===== src/rtl/mac_rx_buffer_reader.sv =====
// rtl/mac_rx_buffer_reader.sv - MAC Rx packet buffer drain to valid/ready stream; RX_STATS_EN builds delivery counters
module mac_rx_buffer_reader #(
  parameter int ADDR_W  = 9,
  parameter int MAX_LEN = 1522
) (
  input  logic              clk,
  input  logic              reset,
  input  logic [ADDR_W:0]   commited_wr_address,
  output logic [ADDR_W:0]   rd_addr_extended,
  output logic [ADDR_W-1:0] rd_addr,
  output logic              rd_en,
  input  logic [63:0]       rd_data,
  output logic [63:0]       m_data,
  output logic [7:0]        m_keep,
  output logic              m_sop,
  output logic              m_eop,
  output logic [15:0]       m_len,
  output logic              m_valid,
  input  logic              m_ready,
  output logic              err_resync,
  output logic [31:0]       pkt_count,
  output logic [31:0]       byte_count
);
  localparam int PW = ADDR_W + 1;
  localparam logic [1:0] ST_IDLE   = 2'd0;
  localparam logic [1:0] ST_HDR    = 2'd1;
  localparam logic [1:0] ST_STREAM = 2'd2;

  typedef struct packed {
    logic [63:0] data;
    logic [7:0]  keep;
    logic        sop;
    logic        eop;
  } ent_t;

  logic [1:0]    state;
  logic [PW-1:0] c0, c1, commit_sync;
  logic [PW-1:0] rd_ptr, pkt_end, n_words, rd_cnt, rx_cnt, last_idx;
  logic [15:0]   len_q;
  logic [7:0]    keep_last;
  logic          in_flight;
  logic [1:0]    occ;
  ent_t          e0, e1, ent_new;
  logic [31:0]   hdr_len, hdr_words32;
  logic [7:0]    hdr_keep;
  logic          hdr_bad, have_data, pop, push, room, data_rd;
  logic [2:0]    pending;
  logic          unused_bits;

  // Header decode straight off the RAM port while in HDR
  assign hdr_len     = rd_data[63:32];
  assign hdr_words32 = (hdr_len + 32'd7) >> 3;
  assign hdr_bad     = (hdr_len == 32'd0) || (hdr_len > 32'(MAX_LEN));
  assign hdr_keep    = (hdr_len[2:0] == 3'd0) ? 8'hFF : ((8'd1 << hdr_len[2:0]) - 8'd1);
  assign unused_bits = ^{rd_data[31:0], hdr_words32[31:PW]};

  // Read scheduling: the first data read is issued in HDR so data lands 3 cycles after IDLE
  assign have_data = (rd_ptr != commit_sync);
  assign pop       = m_valid && m_ready;
  assign push      = in_flight;
  assign pending   = {1'b0, occ} + {2'b0, in_flight} - {2'b0, pop};
  assign room      = (pending < 3'd2);
  assign data_rd   = have_data &&
                     (((state == ST_HDR) && !hdr_bad) ||
                      ((state == ST_STREAM) && (rd_cnt != n_words) && room));
  assign rd_en     = ((state == ST_IDLE) && have_data) || data_rd;
  assign rd_addr   = rd_ptr[ADDR_W-1:0];
  assign last_idx  = n_words - PW'(1);

  // Tag each arriving word with its position in the packet
  always_comb begin
    ent_new      = '0;
    ent_new.data = rd_data;
    ent_new.sop  = (rx_cnt == '0);
    ent_new.eop  = (rx_cnt == last_idx);
    ent_new.keep = (rx_cnt == last_idx) ? keep_last : 8'hFF;
  end

  assign m_valid = (occ != 2'd0);
  assign m_data  = e0.data;
  assign m_keep  = m_valid ? e0.keep : 8'h00;
  assign m_sop   = m_valid && e0.sop;
  assign m_eop   = m_valid && e0.eop;
  assign m_len   = (m_valid && e0.sop) ? len_q : 16'd0;

  // Two-flop commit pointer sync; load only when both stages agree
  always_ff @(posedge clk) begin
    if (reset) begin
      c0          <= '0;
      c1          <= '0;
      commit_sync <= '0;
    end else begin
      c0 <= commited_wr_address;
      c1 <= c0;
      if (c0 == c1) commit_sync <= c1;
    end
  end

  // Packet FSM, read pointer and freed pointer
  always_ff @(posedge clk) begin
    if (reset) begin
      state            <= ST_IDLE;
      rd_ptr           <= '0;
      rd_addr_extended <= '0;
      pkt_end          <= '0;
      n_words          <= '0;
      rd_cnt           <= '0;
      len_q            <= '0;
      keep_last        <= '0;
      err_resync       <= 1'b0;
      in_flight        <= 1'b0;
    end else begin
      err_resync <= 1'b0;
      in_flight  <= data_rd;
      if (rd_en) rd_ptr <= rd_ptr + PW'(1);
      case (state)
        ST_IDLE: begin
          if (have_data) state <= ST_HDR;
        end
        ST_HDR: begin
          if (hdr_bad) begin
            err_resync       <= 1'b1;
            rd_ptr           <= commit_sync;
            rd_addr_extended <= commit_sync;
            state            <= ST_IDLE;
          end else begin
            len_q     <= hdr_len[15:0];
            n_words   <= hdr_words32[PW-1:0];
            keep_last <= hdr_keep;
            pkt_end   <= rd_ptr + hdr_words32[PW-1:0];
            rd_cnt    <= PW'(data_rd);
            state     <= ST_STREAM;
          end
        end
        ST_STREAM: begin
          rd_cnt <= rd_cnt + PW'(data_rd);
          if (pop && m_eop) begin
            rd_addr_extended <= pkt_end;
            state            <= ST_IDLE;
          end
        end
        default: state <= ST_IDLE;
      endcase
    end
  end

  // Two-entry skid buffer; e0 is the head driving the stream
  always_ff @(posedge clk) begin
    if (reset) begin
      e0     <= '0;
      e1     <= '0;
      occ    <= 2'd0;
      rx_cnt <= '0;
    end else begin
      if (state == ST_HDR) rx_cnt <= '0;
      else if (push) rx_cnt <= rx_cnt + PW'(1);
      case ({push, pop})
        2'b10: begin
          if (occ == 2'd0) e0 <= ent_new;
          else e1 <= ent_new;
          occ <= occ + 2'd1;
        end
        2'b01: begin
          e0  <= e1;
          occ <= occ - 2'd1;
        end
        2'b11: begin
          if (occ == 2'd1) begin
            e0 <= ent_new;
          end else begin
            e0 <= e1;
            e1 <= ent_new;
          end
        end
        default: ;
      endcase
    end
  end

`ifdef RX_STATS_EN
  // Delivery counters, bumped once per completed packet
  always_ff @(posedge clk) begin
    if (reset) begin
      pkt_count  <= '0;
      byte_count <= '0;
    end else if (pop && m_eop) begin
      pkt_count  <= pkt_count + 32'd1;
      byte_count <= byte_count + {16'd0, len_q};
    end
  end
`else
  assign pkt_count  = 32'd0;
  assign byte_count = 32'd0;
`endif

endmodule


===== config.mk =====
export PLATFORM = ihp-sg13g2
export DESIGN_NAME = mac_rx_buffer_reader
export DESIGN_NICKNAME = d
export VERILOG_FILES = /design/src/rtl/mac_rx_buffer_reader.sv
export SDC_FILE = /design/constraint.sdc
export NUM_CORES = 1
export LEC_CHECK = 0
export ABC_AREA = 1
export BUFFER_PORTS_ARGS = -buffer_cell sg13g2_buf_4
export CAP_MARGIN = 25
export CORE_ASPECT_RATIO = 1.5
export CORE_MARGIN = 30
export CORE_UTILIZATION = 35
export CTS_BUF_LIST = sg13g2_buf_4
export CTS_CLUSTER_DIAMETER = 120
export DETAILED_ROUTE_END_ITERATION = 12
export GPL_TIMING_DRIVEN = 0
export HOLD_SLACK_MARGIN = 0.02
export MAX_ROUTING_LAYER = Metal4
export PLACE_DENSITY = 0.57
export SETUP_SLACK_MARGIN = 0.02
export SYNTH_ARGS = -nofsm -noshare
export SYNTH_HDL_FRONTEND = slang
export SYNTH_SLANG_ARGS = --single-unit
export TNS_END_PERCENT = 1

===== constraint.sdc =====
create_clock -name clk -period 1.85 [get_ports clk]
set_input_delay 0 -clock clk [delete_from_list [all_inputs] [get_ports clk]]
set_output_delay 0 -clock clk [all_outputs]
set_load 0.02 [all_outputs]

===== ihp-sg13g2_excerpts/config.mk =====
# From ihp-sg13g2/config.mk (excerpt)
# The design's config.mk overrides what is set with ?=.
export DONT_USE_CELLS += \
sg13g2_lgcp_1 \
sg13g2_sighold \
sg13g2_slgcp_1 \
sg13g2_dfrbp_2
export IO_PLACER_V ?= Metal2
export IO_PLACER_H ?= Metal3
export CORE_MARGIN ?= 17.5
export PLACE_DENSITY ?= 0.65
export MIN_ROUTING_LAYER    ?= Metal2
export MAX_ROUTING_LAYER    ?= Metal5

===== ihp-sg13g2_excerpts/tech.lef =====
# From ihp-sg13g2/lef/sg13g2_tech.lef (excerpt)
LAYER Metal1
  TYPE ROUTING ;
  DIRECTION HORIZONTAL ;
  PITCH 0.42 ;
  WIDTH 0.16 ;
END Metal1
LAYER Metal2
  TYPE ROUTING ;
  DIRECTION VERTICAL ;
  PITCH 0.48 ;
  WIDTH 0.20 ;
END Metal2
LAYER Metal3
  TYPE ROUTING ;
  DIRECTION HORIZONTAL ;
  PITCH 0.42 ;
  WIDTH 0.20 ;
END Metal3
LAYER Metal4
  TYPE ROUTING ;
  DIRECTION VERTICAL ;
  PITCH 0.48 ;
  WIDTH 0.20 ;
END Metal4
LAYER Metal5
  TYPE ROUTING ;
  DIRECTION HORIZONTAL ;
  PITCH 0.42 ;
  WIDTH 0.20 ;
END Metal5
# From ihp-sg13g2/lef/sg13g2_stdcell.lef (excerpt)
SITE CoreSite
  CLASS CORE ;
  SIZE 0.48 BY 3.78 ;
END CoreSite

===== ihp-sg13g2_excerpts/setRC.tcl =====
# From ihp-sg13g2/setRC.tcl (excerpt)
# kohm/um and pF/um, for estimates until the routed wires are extracted.
set_layer_rc -layer Metal2 -resistance 2.53519E-03 -capacitance 1.69121E-04
set_layer_rc -layer Metal3 -resistance 1.54329E-03 -capacitance 1.82832E-04
set_layer_rc -layer Metal4 -resistance 6.31424E-04 -capacitance 1.66454E-04
set_layer_rc -layer Metal5 -resistance 6.84051E-04 -capacitance 8.57431E-05
set_wire_rc -signal -resistance 2.07259E-03 -capacitance 1.73072E-04
set_wire_rc -clock -resistance 2.48603E-03 -capacitance 1.44812E-04

===== ihp-sg13g2_excerpts/cells.lib =====
/* Parts of the Liberty data used for synthesis and timing (excerpt, values as in the source). It
   holds, for a selection of cell families, the type with the most total area after synthesis (run
   1). It also covers part of the worst setup path after synthesis (run 1). Some of that path's arcs
   have their delay table, with only the index points near the path's slews and loads. Where several
   tables fit an arc's edges, the slowest sets its delay; tables that set no delay on this path are
   left out. Other cells, attributes and tables are omitted. */
/* ihp-sg13g2/lib/sg13g2_stdcell_typ_1p20V_25C.lib */
library (sg13g2_stdcell_typ_1p20V_25C) {
  delay_model : table_lookup;
  capacitive_load_unit (1,pf);
  leakage_power_unit : "1pW";
  time_unit : "1ns";
  voltage_unit : "1V";
  input_threshold_pct_fall : 50;
  input_threshold_pct_rise : 50;
  nom_temperature : 25;
  nom_voltage : 1.2;
  output_threshold_pct_fall : 50;
  output_threshold_pct_rise : 50;
  slew_lower_threshold_pct_fall : 20;
  slew_lower_threshold_pct_rise : 20;
  slew_upper_threshold_pct_fall : 80;
  slew_upper_threshold_pct_rise : 80;
  operating_conditions (sg13g2_stdcell_typ_1p20V_25C) {
    process : 1;
    temperature : 25;
    voltage : 1.2;
  }
  lu_table_template (TIMING_DELAY_7x7ds1) {
    variable_1 : input_net_transition;
    variable_2 : total_output_net_capacitance;
  }
  cell (sg13g2_a21oi_1) {
    area : 9.072;
    cell_leakage_power : 114.477;
    pin (Y) {
      direction : "output";
      function : "!((A1*A2)+B1)";
      timing () {
        related_pin : "B1";
        timing_sense : negative_unate;
        timing_type : combinational;
        when : "(A1 * !A2)";
        cell_rise (TIMING_DELAY_7x7ds1) {
          index_1 ("0.0186, 0.0966, 0.174");
          index_2 ("0.001, 0.0234");
          values ( \
            "0.0442518, 0.177882", \
            "0.0714742, 0.213119", \
            "0.0880628, 0.246723" \
          );
        }
      }
    }
    pin (A1) {
      direction : "input";
      capacitance : 0.00301392;
    }
    pin (A2) {
      direction : "input";
      capacitance : 0.00304949;
    }
    pin (B1) {
      direction : "input";
      capacitance : 0.00287829;
    }
  }
  cell (sg13g2_buf_1) {
    area : 7.2576;
    pin (X) {
      direction : "output";
      function : "A";
      timing () {
        related_pin : "A";
        timing_sense : positive_unate;
        timing_type : combinational;
        cell_fall (TIMING_DELAY_7x7ds1) {
          index_1 ("0.0186, 0.0966, 0.174");
          index_2 ("0.0234, 0.039, 0.0648");
          values ( \
            "0.107891, 0.142774, 0.200168", \
            "0.142136, 0.177085, 0.234525", \
            "0.163464, 0.198522, 0.256115" \
          );
        }
      }
    }
    pin (A) {
      direction : "input";
      capacitance : 0.00226339;
    }
  }
  cell (sg13g2_dfrbpq_1) {
    area : 48.9888;
    cell_leakage_power : 510.516;
    pin (Q) {
      direction : "output";
      function : "IQ";
      timing () {
        related_pin : "CLK";
        timing_sense : non_unate;
        timing_type : rising_edge;
        cell_fall (TIMING_DELAY_7x7ds1) {
          index_1 ("0.0186, 0.0966, 0.174");
          index_2 ("0.001, 0.0234");
          values ( \
            "0.154285, 0.209118", \
            "0.191894, 0.246853", \
            "0.217177, 0.272107" \
          );
        }
      }
    }
    pin (CLK) {
      direction : "input";
      capacitance : 0.00276968;
    }
    pin (D) {
      direction : "input";
      capacitance : 0.00141962;
    }
    pin (RESET_B) {
      direction : "input";
      capacitance : 0.00508666;
    }
    ff (IQ,IQN) {
      clear : "RESET_B'";
      clocked_on : "CLK";
      next_state : "D";
    }
  }
  cell (sg13g2_inv_1) {
    area : 5.4432;
    pin (Y) {
      direction : "output";
      function : "!(A)";
      timing () {
        related_pin : "A";
        timing_sense : negative_unate;
        timing_type : combinational;
        cell_fall (TIMING_DELAY_7x7ds1) {
          index_1 ("0.0186, 0.0966, 0.174");
          index_2 ("0.001, 0.0234");
          values ( \
            "0.0198838, 0.0721482", \
            "0.0396842, 0.11785", \
            "0.0504068, 0.151895" \
          );
        }
      }
    }
    pin (A) {
      direction : "input";
      capacitance : 0.00286745;
    }
  }
  cell (sg13g2_nand2_1) {
    area : 7.2576;
    pin (Y) {
      direction : "output";
      function : "!(A*B)";
      timing () {
        related_pin : "A";
        timing_sense : negative_unate;
        timing_type : combinational;
        cell_fall (TIMING_DELAY_7x7ds1) {
          index_1 ("0.0186, 0.0966");
          index_2 ("0.001, 0.0234, 0.039");
          values ( \
            "0.0301493, 0.124142, 0.187883", \
            "0.0529312, 0.165599, 0.230177" \
          );
        }
      }
    }
    pin (A) {
      direction : "input";
      capacitance : 0.00288593;
    }
    pin (B) {
      direction : "input";
      capacitance : 0.00297812;
    }
  }
  cell (sg13g2_nor4_1) {
    area : 10.8864;
    pin (Y) {
      direction : "output";
      function : "!(A+B+C+D)";
      timing () {
        related_pin : "B";
        timing_sense : negative_unate;
        timing_type : combinational;
        cell_rise (TIMING_DELAY_7x7ds1) {
          index_1 ("0.0186, 0.0966");
          index_2 ("0.001, 0.0234, 0.039");
          values ( \
            "0.110973, 0.377816, 0.561058", \
            "0.136035, 0.404107, 0.587948" \
          );
        }
      }
    }
    pin (A) {
      direction : "input";
      capacitance : 0.00298675;
    }
    pin (B) {
      direction : "input";
      capacitance : 0.003003;
    }
    pin (C) {
      direction : "input";
      capacitance : 0.00297233;
    }
    pin (D) {
      direction : "input";
      capacitance : 0.00283259;
    }
  }
  cell (sg13g2_o21ai_1) {
    area : 9.072;
    cell_leakage_power : 126.64;
    pin (Y) {
      direction : "output";
      function : "!((A1+A2)*B1)";
      timing () {
        related_pin : "A2";
        timing_sense : negative_unate;
        timing_type : combinational;
        cell_rise (TIMING_DELAY_7x7ds1) {
          index_1 ("0.0186, 0.0966, 0.174");
          index_2 ("0.001, 0.0234, 0.039");
          values ( \
            "0.0584838, 0.216364, 0.323736", \
            "0.0878974, 0.251992, 0.359716", \
            "0.108542, 0.286795, 0.394957" \
          );
        }
      }
    }
    pin (A1) {
      direction : "input";
      capacitance : 0.00337155;
    }
    pin (A2) {
      direction : "input";
      capacitance : 0.0033406;
    }
    pin (B1) {
      direction : "input";
      capacitance : 0.00320963;
    }
  }
}

Yosys cells after proc, flatten, opt, wreduce, memory -nomap -nowiden
Index checks and enable logic that the tools add are counted.
Cells by class
  reduce and logical (&&, ||, !) cells: 31
  bitwise logic cells: 2
  equality and inequality tests: 17
  $lt $le $gt $ge: 2
  add/subtract/negate cells: 11
  shift-type cells: 1
  multiplexer cells: 24
Operators with widths (number)
  two-way mux 74 bit: 4
  case mux 74 bit (3 select lines): 1
  case mux 74 bit (2 select lines): 1
  two-way mux 10 bit: 6
  case mux 10 bit (2 select lines): 2
  greater-than comparator 32 x 11 -> 1 bit, second input constant: 1
  zero test 32 bit: 1
  two-way mux 8 bit: 3
  adder 10 x 1 -> 10 bit, second input constant: 2
  == test 10 bit: 2
  inequality test 10 bit: 2
  two-way mux 16 bit: 1
  adder 13 x 3 -> 13 bit, second input constant: 1
  inequality test 2 bit, second input constant: 6
  adder 10 x 1 -> 10 bit: 1
  adder 10 bit: 1
  zero test 10 bit: 1
  subtractor 10 x 1 -> 10 bit, second input constant: 1
  logical AND 1 bit: 9
  AND reduction 2 bit: 4
  nonzero test 2 bit: 4
  << shifter 1 x 3 -> 8 bit, first input constant: 1
  subtractor 8 x 1 -> 8 bit, second input constant: 1
  == test 2 x 1 -> 1 bit, second input constant: 3
  19 further kinds: 29
Storage, ports and cells
  bits in registers: 268
  bits of input ports: 77
  word-level logic and storage cells: 111

Logic depth before layout (Yosys ltp)
Gate-level depths: netlist (run 1).
  word-level depth: 11
  mapped depth: 18

Worst setup path before layout (run 1)
No wires, ideal clock.
  path type: register to register
  start: reg n_words[0]
  end: reg e0[2] (netlist bit)
  required time: 1.724 ns
  setup slack: 0.204 ns
  cell stages (with the launch flop): 18
  arrival: 1.520 ns
  period minus slack after synthesis: 1.646 ns
  setup time: 0.126 ns
  cell sequence: dfrbpq_1 -> nor2_1 -> nand2_1 -> nor2_1 -> inv_1 -> nor2_1 -> inv_1 -> nor2_1 -> inv_1 -> o21ai_1 -> nor2_1 -> nor4_1 -> nand3_1 -> buf_1 -> nor2_1 -> nor2_1 -> a21oi_1 -> a21oi_1
On the way
  word-level cells in the longest chain between the ends: 5
  elaborated cells between the ends (all ways): 6
RTL lines
  start: declaration: line 38  | logic [PW-1:0] rd_ptr, pkt_end, n_words, rd_cnt, rx_cnt, last_idx;
  start signal: assignment: line 128  | n_words <= hdr_words32[PW-1:0];
  subtractor 10 x 1 -> 10 bit *: line 68  | assign last_idx = n_words - PW'(1);
  == test 10 bit *: line 76  | ent_new.keep = (rx_cnt == last_idx) ? keep_last : 8'hFF;
  two-way mux 8 bit *: line 76
  two-way mux 74 bit, on equally long branches: line 168, 159
  case mux 74 bit (3 select lines) *: line 157  | case ({push, pop})
  end signal: assignment: line 159  | if (occ == 2'd0) e0 <= ent_new;
  end signal: assignment: line 169  | e0 <= ent_new;
  end: declaration: line 43  | ent_t e0, e1, ent_new;
Mark *: on every way between the ends. The rest lies on a longest branch, timed or not. The select of a mux whose other input is x is not followed.
A chain may end at the register's enable or synchronous reset.

Worst setup path in the final report (run 1)
  start: in rd_data[40]
  end: reg rd_cnt[9]
On the way
  word-level cells in the longest chain between the ends: 8
  elaborated cells between the ends (all ways): 11
RTL lines
  start: declaration: line 12  | input logic [63:0] rd_data,
  greater-than comparator 32 x 11 -> 1 bit or zero test 32 bit (tied branches): line 53  | assign hdr_bad = (hdr_len == 32'd0) || (hdr_len > 32'(MAX_LEN));
  logical OR 1 bit *: line 53
  zero test 1 bit: line 64  | (((state == ST_HDR) && !hdr_bad) ||
  logical AND 1 bit: line 64
  logical OR 1 bit: line 64
  logical AND 1 bit: line 63  | assign data_rd = have_data &&
  adder 10 x 1 -> 10 bit: line 136  | rd_cnt <= rd_cnt + PW'(data_rd);
  case mux 10 bit (2 select lines): line 116  | case (state)
  end signal: assignment: line 131  | rd_cnt <= PW'(data_rd);
  end signal: assignment: line 136
  end: declaration: line 38
Mark *: on every way between the ends. The rest lies on a longest branch, timed or not.

Cells and area after synthesis (run 1), for the excerpt's cell types
Instances and area
  dfrbpq_1: number 268, total area 13129.0 um^2
  a21oi_1: number 277, total area 2512.9 um^2
  o21ai_1: number 233, total area 2113.8 um^2
  buf_1: number 237, total area 1720.1 um^2
  nand2_1: number 122, total area 885.4 um^2
  inv_1: number 144, total area 783.8 um^2
  nor4_1: number 8, total area 87.1 um^2
  types not in the excerpt (27): number 375, total area 3623.0 um^2
  all cells: number 1664, total area 24855.1 um^2

Worst setup path after synthesis (run 1), arc by arc
No wires, ideal clock.
Start of the path
  path type: register to register
  launch clock arrival: 0.0000 ns
Arcs
  dfrbpq_1: timing arc CLK->Q, edges rise->fall, input transition 0.0000 ns, fanout 5, load 0.0149 pF, arc delay 0.1793 ns
  nor2_1: timing arc A->Y, edges fall->rise, input transition 0.0543 ns, fanout 2, load 0.0080 pF, arc delay 0.0950 ns
  nand2_1: timing arc A->Y, edges rise->fall, input transition 0.0900 ns, fanout 2, load 0.0079 pF, arc delay 0.0853 ns
  nor2_1: timing arc B->Y, edges fall->rise, input transition 0.0679 ns, fanout 2, load 0.0080 pF, arc delay 0.0939 ns
  inv_1: timing arc A->Y, edges rise->fall, input transition 0.0915 ns, fanout 1, load 0.0028 pF, arc delay 0.0447 ns
  nor2_1: timing arc B->Y, edges fall->rise, input transition 0.0294 ns, fanout 2, load 0.0080 pF, arc delay 0.0807 ns
  inv_1: timing arc A->Y, edges rise->fall, input transition 0.0858 ns, fanout 1, load 0.0028 pF, arc delay 0.0431 ns
  nor2_1: timing arc B->Y, edges fall->rise, input transition 0.0283 ns, fanout 2, load 0.0080 pF, arc delay 0.0803 ns
  inv_1: timing arc A->Y, edges rise->fall, input transition 0.0872 ns, fanout 2, load 0.0060 pF, arc delay 0.0541 ns
  o21ai_1: timing arc A2->Y, edges fall->rise, input transition 0.0376 ns, fanout 2, load 0.0059 pF, arc delay 0.1007 ns
  nor2_1: timing arc B->Y, edges rise->fall, input transition 0.0979 ns, fanout 1, load 0.0030 pF, arc delay 0.0503 ns
  nor4_1: timing arc B->Y, edges fall->rise, input transition 0.0330 ns, fanout 1, load 0.0029 pF, arc delay 0.1384 ns
  nand3_1: timing arc A->Y, edges rise->fall, input transition 0.1145 ns, fanout 1, load 0.0022 pF, arc delay 0.0815 ns
  buf_1: timing arc A->X, edges fall->fall, input transition 0.0605 ns, fanout 10, load 0.0285 pF, arc delay 0.1378 ns
  nor2_1: timing arc B->Y, edges fall->rise, input transition 0.0954 ns, fanout 2, load 0.0060 pF, arc delay 0.0901 ns
  nor2_1: timing arc B->Y, edges rise->fall, input transition 0.0806 ns, fanout 1, load 0.0028 pF, arc delay 0.0446 ns
  a21oi_1: timing arc B1->Y, edges fall->rise, input transition 0.0403 ns, fanout 1, load 0.0030 pF, arc delay 0.0639 ns
  a21oi_1: timing arc A1->Y, edges rise->fall, input transition 0.0587 ns, fanout 1, load 0.0014 pF, arc delay 0.0564 ns
End of the path
  arrival: 1.5201 ns
  required time: 1.7238 ns
  setup slack: 0.2037 ns

==> impl_metrics.sql, run 1 <==
INSERT INTO impl_metrics (metric_group, metric, value, unit) VALUES
('floorplan', 'die-area', '107000', 'um2'),
('pwr', 'cellLeakagePower', '2480', 'nW'),
('route', 'routed_via_density', '5.30', ''),
('layout', 'final_net_count', '2507', ''),
('synth', 'synth_sequential_area_ratio', '52.8', '%'),
('floorplan', 'floorplan.io_pins', '253', ''),
('timing', 'fin_crit', '1840', 'ps'),
('pwr', 'power_per_cell_area', '351', 'nW/um2'),
('clock_network', 'clk-insertion-delay-late', '430', 'ps'),
('synth', 'synth_flop_type', 'dfrbpq_1', ''),
('timing', 'final_max_slew_viol_count', '0', ''),
('timing', 'drv_fanout', '0', ''),
('place', 'io_buffers', '183', ''),
('status', 'status', 'complete, no violations', ''),
('timing', 'worst_clock_skew', '20.9', 'ps'),
('critical_path', 'cp_top_family', 'simple AND/OR/NAND/NOR gates', ''),
('floorplan', 'core_area', '70500', 'um2'),
('place', 'routabilityCongestion', '0.691', ''),
('job', 'timing.max_cap.violations', '0', ''),
('grt', 'pin_count_of_the_biggest_net_entering_global_routing', '9', ''),
('floorplan', 'die_width', '278', 'um'),
('timing', 'worstMarginPinSlew', '378', 'ps'),
('critical_path', 'max_stage_delay', '380', 'ps'),
('layout', 'final_util', '47.2', '%'),
('timing', 'report.final.setup_viol', '0', ''),
('critical_path', 'critPathMostFrequentCell', 'nand3_1', ''),
('layout', 'most-common-layout-cells', 'buf_1 (325), a21oi_1 (268), tiehi (268)', ''),
('timing', 'maxSlewHeadroom', '84.9', '%'),
('synth', 'synth.cell_area', '24900', 'um2'),
('clock_network', 'clock_sink_count', '268', ''),
('layout', 'insertedDiodeCount', '0', ''),
('route', 'drtPass1Iterations', '5', ''),
('critical_path', 'critical_path.startpoint_type', 'input pin', ''),
('floorplan', 'initial_utilization', '35.2', '%'),
('critical_path', 'slowest_stage', 'dlygate4sd3_1', ''),
('synth', 'synth.lib_cells_used.distinct', '34', ''),
('critical_path', 'worst_ep_arrival_time', '2160', 'ps'),
('grt', 'first_global_vias', '13300', ''),
('route', 'drt-initial-drc-count', '746', ''),
('layout', 'cell_count_final_fillers_out', '2435', ''),
('route', 'wl_metal2', '35.2', 'mm'),
('floorplan', 'std_cell_rows', '86', ''),
('pwr', 'vdd_drop_max', '0.0181', 'V'),
('grt', 'antenna_found_initial', '0', ''),
('route', 'drt_drc_violations_left', '0', ''),
('critical_path', 'reg2reg_setup_slack', '30', 'ps'),
('route', 'wl_metal4', '2.51', 'mm'),
('place', 'place_worst_setup_slack', '-333', 'ps'),
('route', 'detailroute.wirelength.metal3', '30.0', 'mm'),
('floorplan', 'die_h', '386', 'um'),
('timing', 'final.period_utilization', '99.7', '%'),
('critical_path', 'setup.worst_path.class', 'in2reg', ''),
('route', 'postRouteAntennaNets', '0', ''),
('timing', 'clock.fmax', '542', 'MHz'),
('hold_path', 'worstHoldPathType', 'in2reg', ''),
('timing', 'timing.final.ws_setup', '5.50', 'ps'),
('synth', 'syn-instance-count', '1664', ''),
('route', 'routed-via-count', '12900', ''),
('critical_path', 'worstSetupEndpointType', 'flop', ''),
('grt', 'global_route_usage_over_all_layers', '11.4', '%'),
('critical_path', 'required', '2160', 'ps'),
('clock_network', 'h-tree-depth', '3', ''),
('route', 'postRouteWirelength', '67.7', 'mm'),
('clock_network', 'clock_tree_from_tritoncts', 'built', ''),
('grt', 'wire_length_of_the_first_global_routing_pass', '99.1', 'mm'),
('timing', 'grt_setup_unrepaired', 'yes', ''),
('clock_network', 'clock-root-buffer', 'buf_4', ''),
('layout', 'drive_above_1_share', '14.1', '%'),
('layout', 'area_growth_syn_to_layout', '33.9', '%'),
('synth', 'ys.warnings.count', '1', ''),
('floorplan', 'tapcell.inserted', '0', '');
[per-layer routing]
layer	global-route usage, %	share of wire (%)
Metal4	0.412	3.7
Metal5	-	0
Metal2	20.2	52
Metal3	13.1	44
[worst min-delay path, stage by stage]
cell and delay, ps:
buf_4 70, nand2_2 40, nor3_2 40, nand3_1 70, xnor2_1 130, inv_1 50
a21oi_1 60
[synth_stat cells (2+ instances only)]
library cell	n	share of area [%]
a21oi_1	277	10
dfrbpq_1	268	53
buf_1	237	6.9
o21ai_1	233	8.5
inv_1	144	3.2
nor2_1	132	3.9
nand2_1	122	3.6
nor2b_1	46	1.7
nand3_1	43	1.6
xnor2_1	41	2.4
nor3_1	28	1.0
nand4_1	12	0.53
a22oi_1	9	0.39
nand2b_1	8	0.29
nor4_1	8	0.35
xor2_1	8	0.47
nand2_2	6	0.26
a21o_1	5	0.26
inv_2	5	0.15
buf_4	4	0.23
nor2_2	4	0.18
nor3_2	4	0.26
a221oi_1	3	0.18
and3_1	3	0.15
nand3b_1	3	0.15
and2_1	2	0.073
or3_1	2	0.10
[flip-flops by register name (all words and copies together) (netlist names), 8 cells and up]
| signal | count |
|---|---|
| pkt_end | 10 |
| e0 | 10 |
| rx_cnt | 10 |
| len_q | 16 |
| rd_ptr | 10 |
| rd_addr_extended | 10 |
| c0 | 10 |
| keep_last | 8 |
| rd_cnt | 10 |
| c1 | 10 |
| n_words | 10 |
| m_data | 64 |
| commit_sync | 10 |
| e1 | 74 |
[worst paths after layout]
path,depth (start not counted),to,from
min,7,n_words[5]$_SDFFE_PP0P_,rd_data[37]
max reg2reg,18,e0[5]$_SDFFE_PP0P_,n_words[0]$_SDFFE_PP0P_
min reg2reg,2,len_q[13]$_SDFFE_PP0P_,len_q[13]$_SDFFE_PP0P_
max,17,rd_cnt[9]$_SDFFE_PP0P_,rd_data[40]
[timing repair]
| action | in CTS | in global routing |
|---|---|---|
| setup endpoints to repair | 84 | 122 |
| resized for setup | 33 | 56 |
| setup buffers | 6 | 19 |
| endpoints found under the hold margin | 174 | 1 |
| hold buffers | 90 | 1 |
| pin swaps | 5 | 18 |
[stage by stage]
| step | area [um2] | TNS (ps) | power, mW | hold WS [ps] |
|---|---|---|---|---|
| after floorplan | 27300 | 0 | 8.79 | 90.1 |
| after global placement | 29900 | -2930 | 9.26 | 154 |
| after detailed placement | 30600 | -14190 | 9.29 | 154 |
| after CTS | 32900 | 0 | 11.7 | 27.0 |
| after global routing | 33300 | -1070 | 12.1 | 25.1 |
| final | 33300 | 0 | 11.7 | 67.9 |
[layout make-up]
type,instances,area (um2)
inverter,149,844
clock buffer,49,711
clock inverter,1,10.9
fill,4329,37300
multi-input combinational,1003,9230
timing repair buffer,393,5110
sequential,268,13100
tie,332,2410
buffer,240,1810
[where the power goes]
part           switching [mW]  internal [mW]
Clock                    1.37          0.983
Combinational           0.755          0.524
Sequential             0.0691           7.98
[kinds of logic (layout without fill, tap and decap cells)]
family	after synthesis	after routing	synth area share, %
other	2	332	0.0584
XOR/XNOR	49	49	2.86
flip-flops	268	268	52.8
AO/OA/AOI/OAI	528	528	19.5
AND/OR/NAND/NOR	426	426	14.2
buffers and inverters	391	832	10.5
Note: power is estimated with default switching activity, not from simulation.
==> inputs of run 2 (changes only) <==
==> constraint.sdc (replaced) <==
create_clock -name clk -period 1.85 [get_ports clk]
set_input_delay 0 -clock clk [delete_from_list [all_inputs] [get_ports clk]]
set_output_delay 0 -clock clk [all_outputs]
set_load 0.1 [all_outputs]
==> impl_metrics.sql, run 2 (synthesis results as in run 1) <==
INSERT INTO impl_metrics (metric_group, metric, value, unit) VALUES
('hold_path', 'worstHoldPathType', 'in2reg', ''),
('place', 'area_after_detailed_placement', '30600', 'um2'),
('grt', 'global_route_usage_over_all_layers', '11.4', '%'),
('pwr', 'cellLeakagePower', '2480', 'nW'),
('grt', 'first_global_vias', '13300', ''),
('critical_path', 'required', '2160', 'ps'),
('layout', 'most-common-layout-cells', 'buf_1 (323), a21oi_1 (268), tiehi (268)', ''),
('floorplan', 'die-area', '107000', 'um2'),
('layout', 'largest_register_ffs', '74', ''),
('timing', 'worstMarginPinSlew', '354', 'ps'),
('timing', 'fin_crit', '1850', 'ps'),
('critical_path', 'worst_ep_arrival_time', '2160', 'ps'),
('pwr', 'vdd_drop_max', '0.0181', 'V'),
('critical_path', 'worstSetupEndpointType', 'flop', ''),
('clock_network', 'clk-insertion-delay-late', '430', 'ps'),
('timing', 'drv_fanout', '0', ''),
('job', 'timing.max_cap.violations', '0', ''),
('grt', 'globalRoute.totalOverflow', '0', ''),
('grt', 'antenna_found_initial', '0', ''),
('timing', 'final_max_slew_viol_count', '0', ''),
('layout', 'layout.cells.most_common', 'buf_1', ''),
('clock_network', 'clk_pin_slew_worst_paths', '60', 'ps'),
('timing', 'maxSlewHeadroom', '85.9', '%'),
('floorplan', 'floorplan.io_pins', '253', ''),
('route', 'routed-via-count', '12900', ''),
('clock_network', 'clock_tree_from_tritoncts', 'built', ''),
('route', 'postRouteAntennaNets', '0', ''),
('pwr', 'power_frac_comb', '15.0', '%'),
('timing', 'report.final.setup_viol', '0', ''),
('layout', 'final_util', '47.2', '%'),
('pwr', 'p_sw_share', '22.5', '%'),
('status', 'status', 'complete, no violations', ''),
('layout', 'nFillCells', '4331', ''),
('route', 'routed_via_density', '5.29', ''),
('clock_network', 'clock_sink_count', '268', ''),
('clock_network', 'clock-root-buffer', 'buf_4', ''),
('place', 'routabilityCongestion', '0.691', ''),
('floorplan', 'tapcell.inserted', '0', ''),
('route', 'routed_wire_length_per_instance', '27.8', 'um'),
('pwr', 'switching_power_of_the_nets', '2.75', 'mW'),
('layout', 'top_register', 'e1', ''),
('floorplan', 'core_area', '70500', 'um2'),
('place', 'place.detailed.hpwl', '54.4', 'mm'),
('critical_path', 'setup.worst_path.class', 'in2reg', ''),
('grt', 'grt_metal4_usage', '0.412', '%'),
('layout', 'insertedDiodeCount', '0', ''),
('clock_network', 'cts_buffers', '43', ''),
('grt', 'globalRoutemetal3Util', '13.1', '%'),
('grt', 'metal2_usage', '20.1', '%'),
('grt', 'pin_count_of_the_biggest_net_entering_global_routing', '9', ''),
('floorplan', 'die_h', '386', 'um'),
('timing', 'clock.fmax', '542', 'MHz'),
('grt', 'grt.busiest_layer', 'Metal2', ''),
('layout', 'multiInputGateArea', '9240', 'um2'),
('pwr', 'power_per_cell_area', '368', 'nW/um2'),
('critical_path', 'path_max_fanout', '4', ''),
('layout', 'drive_above_1_share', '14.1', '%'),
('pwr', 'internal_power', '9.49', 'mW'),
('timing', 'worst_hold_slack', '65.5', 'ps'),
('floorplan', 'std_cell_rows', '86', ''),
('grt', 'wire_length_of_the_first_global_routing_pass', '99.0', 'mm'),
('floorplan', 'die_width', '278', 'um'),
('route', 'postRouteWirelength', '67.6', 'mm'),
('layout', 'stdcell_area', '33300', 'um2'),
('timing', 'hold_viol_final', '0', ''),
('floorplan', 'initial_utilization', '35.2', '%'),
('timing', 'worst_clock_skew', '20.3', 'ps'),
('layout', 'final_net_count', '2505', ''),
('timing', 'final.period_utilization', '99.8', '%'),
('clock_network', 'h-tree-depth', '3', ''),
('route', 'drt_drc_violations_left', '0', ''),
('route', 'drt-initial-drc-count', '693', ''),
('route', 'drtPass1Iterations', '5', ''),
('clock_network', 'cts_buffer_depth', '3', ''),
('pwr', 'seqPwrFrac', '65.7', '%'),
('place', 'io_buffers', '183', ''),
('timing', 'grt_setup_unrepaired', 'yes', ''),
('pwr', 'p_clk_share', '19.3', '%'),
('critical_path', 'critical_path.startpoint_type', 'input pin', ''),
('layout', 'register_area', '13100', 'um2'),
('layout', 'area_growth_syn_to_layout', '33.8', '%');
[run 2: critical path, stage by stage]
cell	delay, ps
dlygate4sd3_1	370
buf_4	110
inv_1	110
nor4_2	140
nand4_1	150
nand2_2	80
nand3_1	90
buf_4	110
nand2_2	40
nand3_1	170
nor3_2	200
nand4_1	150
nor2_2	120
nand3_1	130
buf_2	110
nor2b_1	50
nor2_1	40
[run 2: path summary, 6_finish.rpt]
kind                                                 to  cells after the start  slack (ps)               startpoint
worst min register to register   len_q[13]$_SDFFE_PP0P_                      2         280   len_q[13]$_SDFFE_PP0P_
worst min-delay path            n_words[5]$_SDFFE_PP0P_                      7          70              rd_data[37]
worst max register to register       e0[5]$_SDFFE_PP0P_                     18          40  n_words[0]$_SDFFE_PP0P_
worst max-delay path             rd_cnt[9]$_SDFFE_PP0P_                     17           4              rd_data[40]
[run 2: per-stage QoR]
| stage | total power [mW] | TNS, ps | instances | worst slack [ps] |
|---|---|---|---|---|
| 6_report | 12.2 | 0 | 2433 | 4.00 |
| 3_5_place_dp | 9.85 | -14190 | 2271 | -333 |
| 4_1_cts | 12.3 | -8.68 | 2416 | -6.85 |
| 5_1_grt | 12.6 | -1110 | 2433 | -109 |
| 3_3_place_gp | 9.81 | -2930 | 2177 | -217 |
| 2_1_floorplan | 9.34 | -1530 | 1994 | -144 |
[run 2: layer usage]
| layer | vias up | part of all wire [%] | wire length [um] |
|---|---|---|---|
| Metal3 | 341 | 44 | 30000 |
| Metal1 | 6794 | - | - |
| Metal4 | 0 | 4.7 | 3200 |
| Metal5 | - | 0 | 0 |
| Metal2 | 5739 | 51 | 34400 |
[run 2: final cells by class]
class	count	share of cell area, %
plain buffers	240	5.43
repair buffers	391	15.4
clock buffers	49	2.14
inverters	149	2.53
multi-input cells	1003	27.8
clock inverters	1	0.0327
tie cells	332	7.24
flip-flops and latches	268	39.5
[run 2: power groups by stage]
| stage | sequential (mW) | combinational, mW | clock, mW |
|---|---|---|---|
| 2_1_floorplan | 8.43 | 0.909 | 0 |
| 3_3_place_gp | 8.17 | 1.64 | 0 |
| 3_5_place_dp | 8.17 | 1.68 | 0 |
| 4_1_cts | 8.04 | 1.82 | 2.40 |
| 5_1_grt | 8.04 | 1.97 | 2.61 |
| 6_report | 8.05 | 1.83 | 2.37 |
[run 2: timing repair]
action | in CTS | in global routing
hold buffers | 90 | 1
setup buffers | 6 | 17
gates resized for setup | 34 | 56
pin swaps | 5 | 17
hold endpoints to repair | 174 | 1
endpoints found under the setup margin | 87 | 118
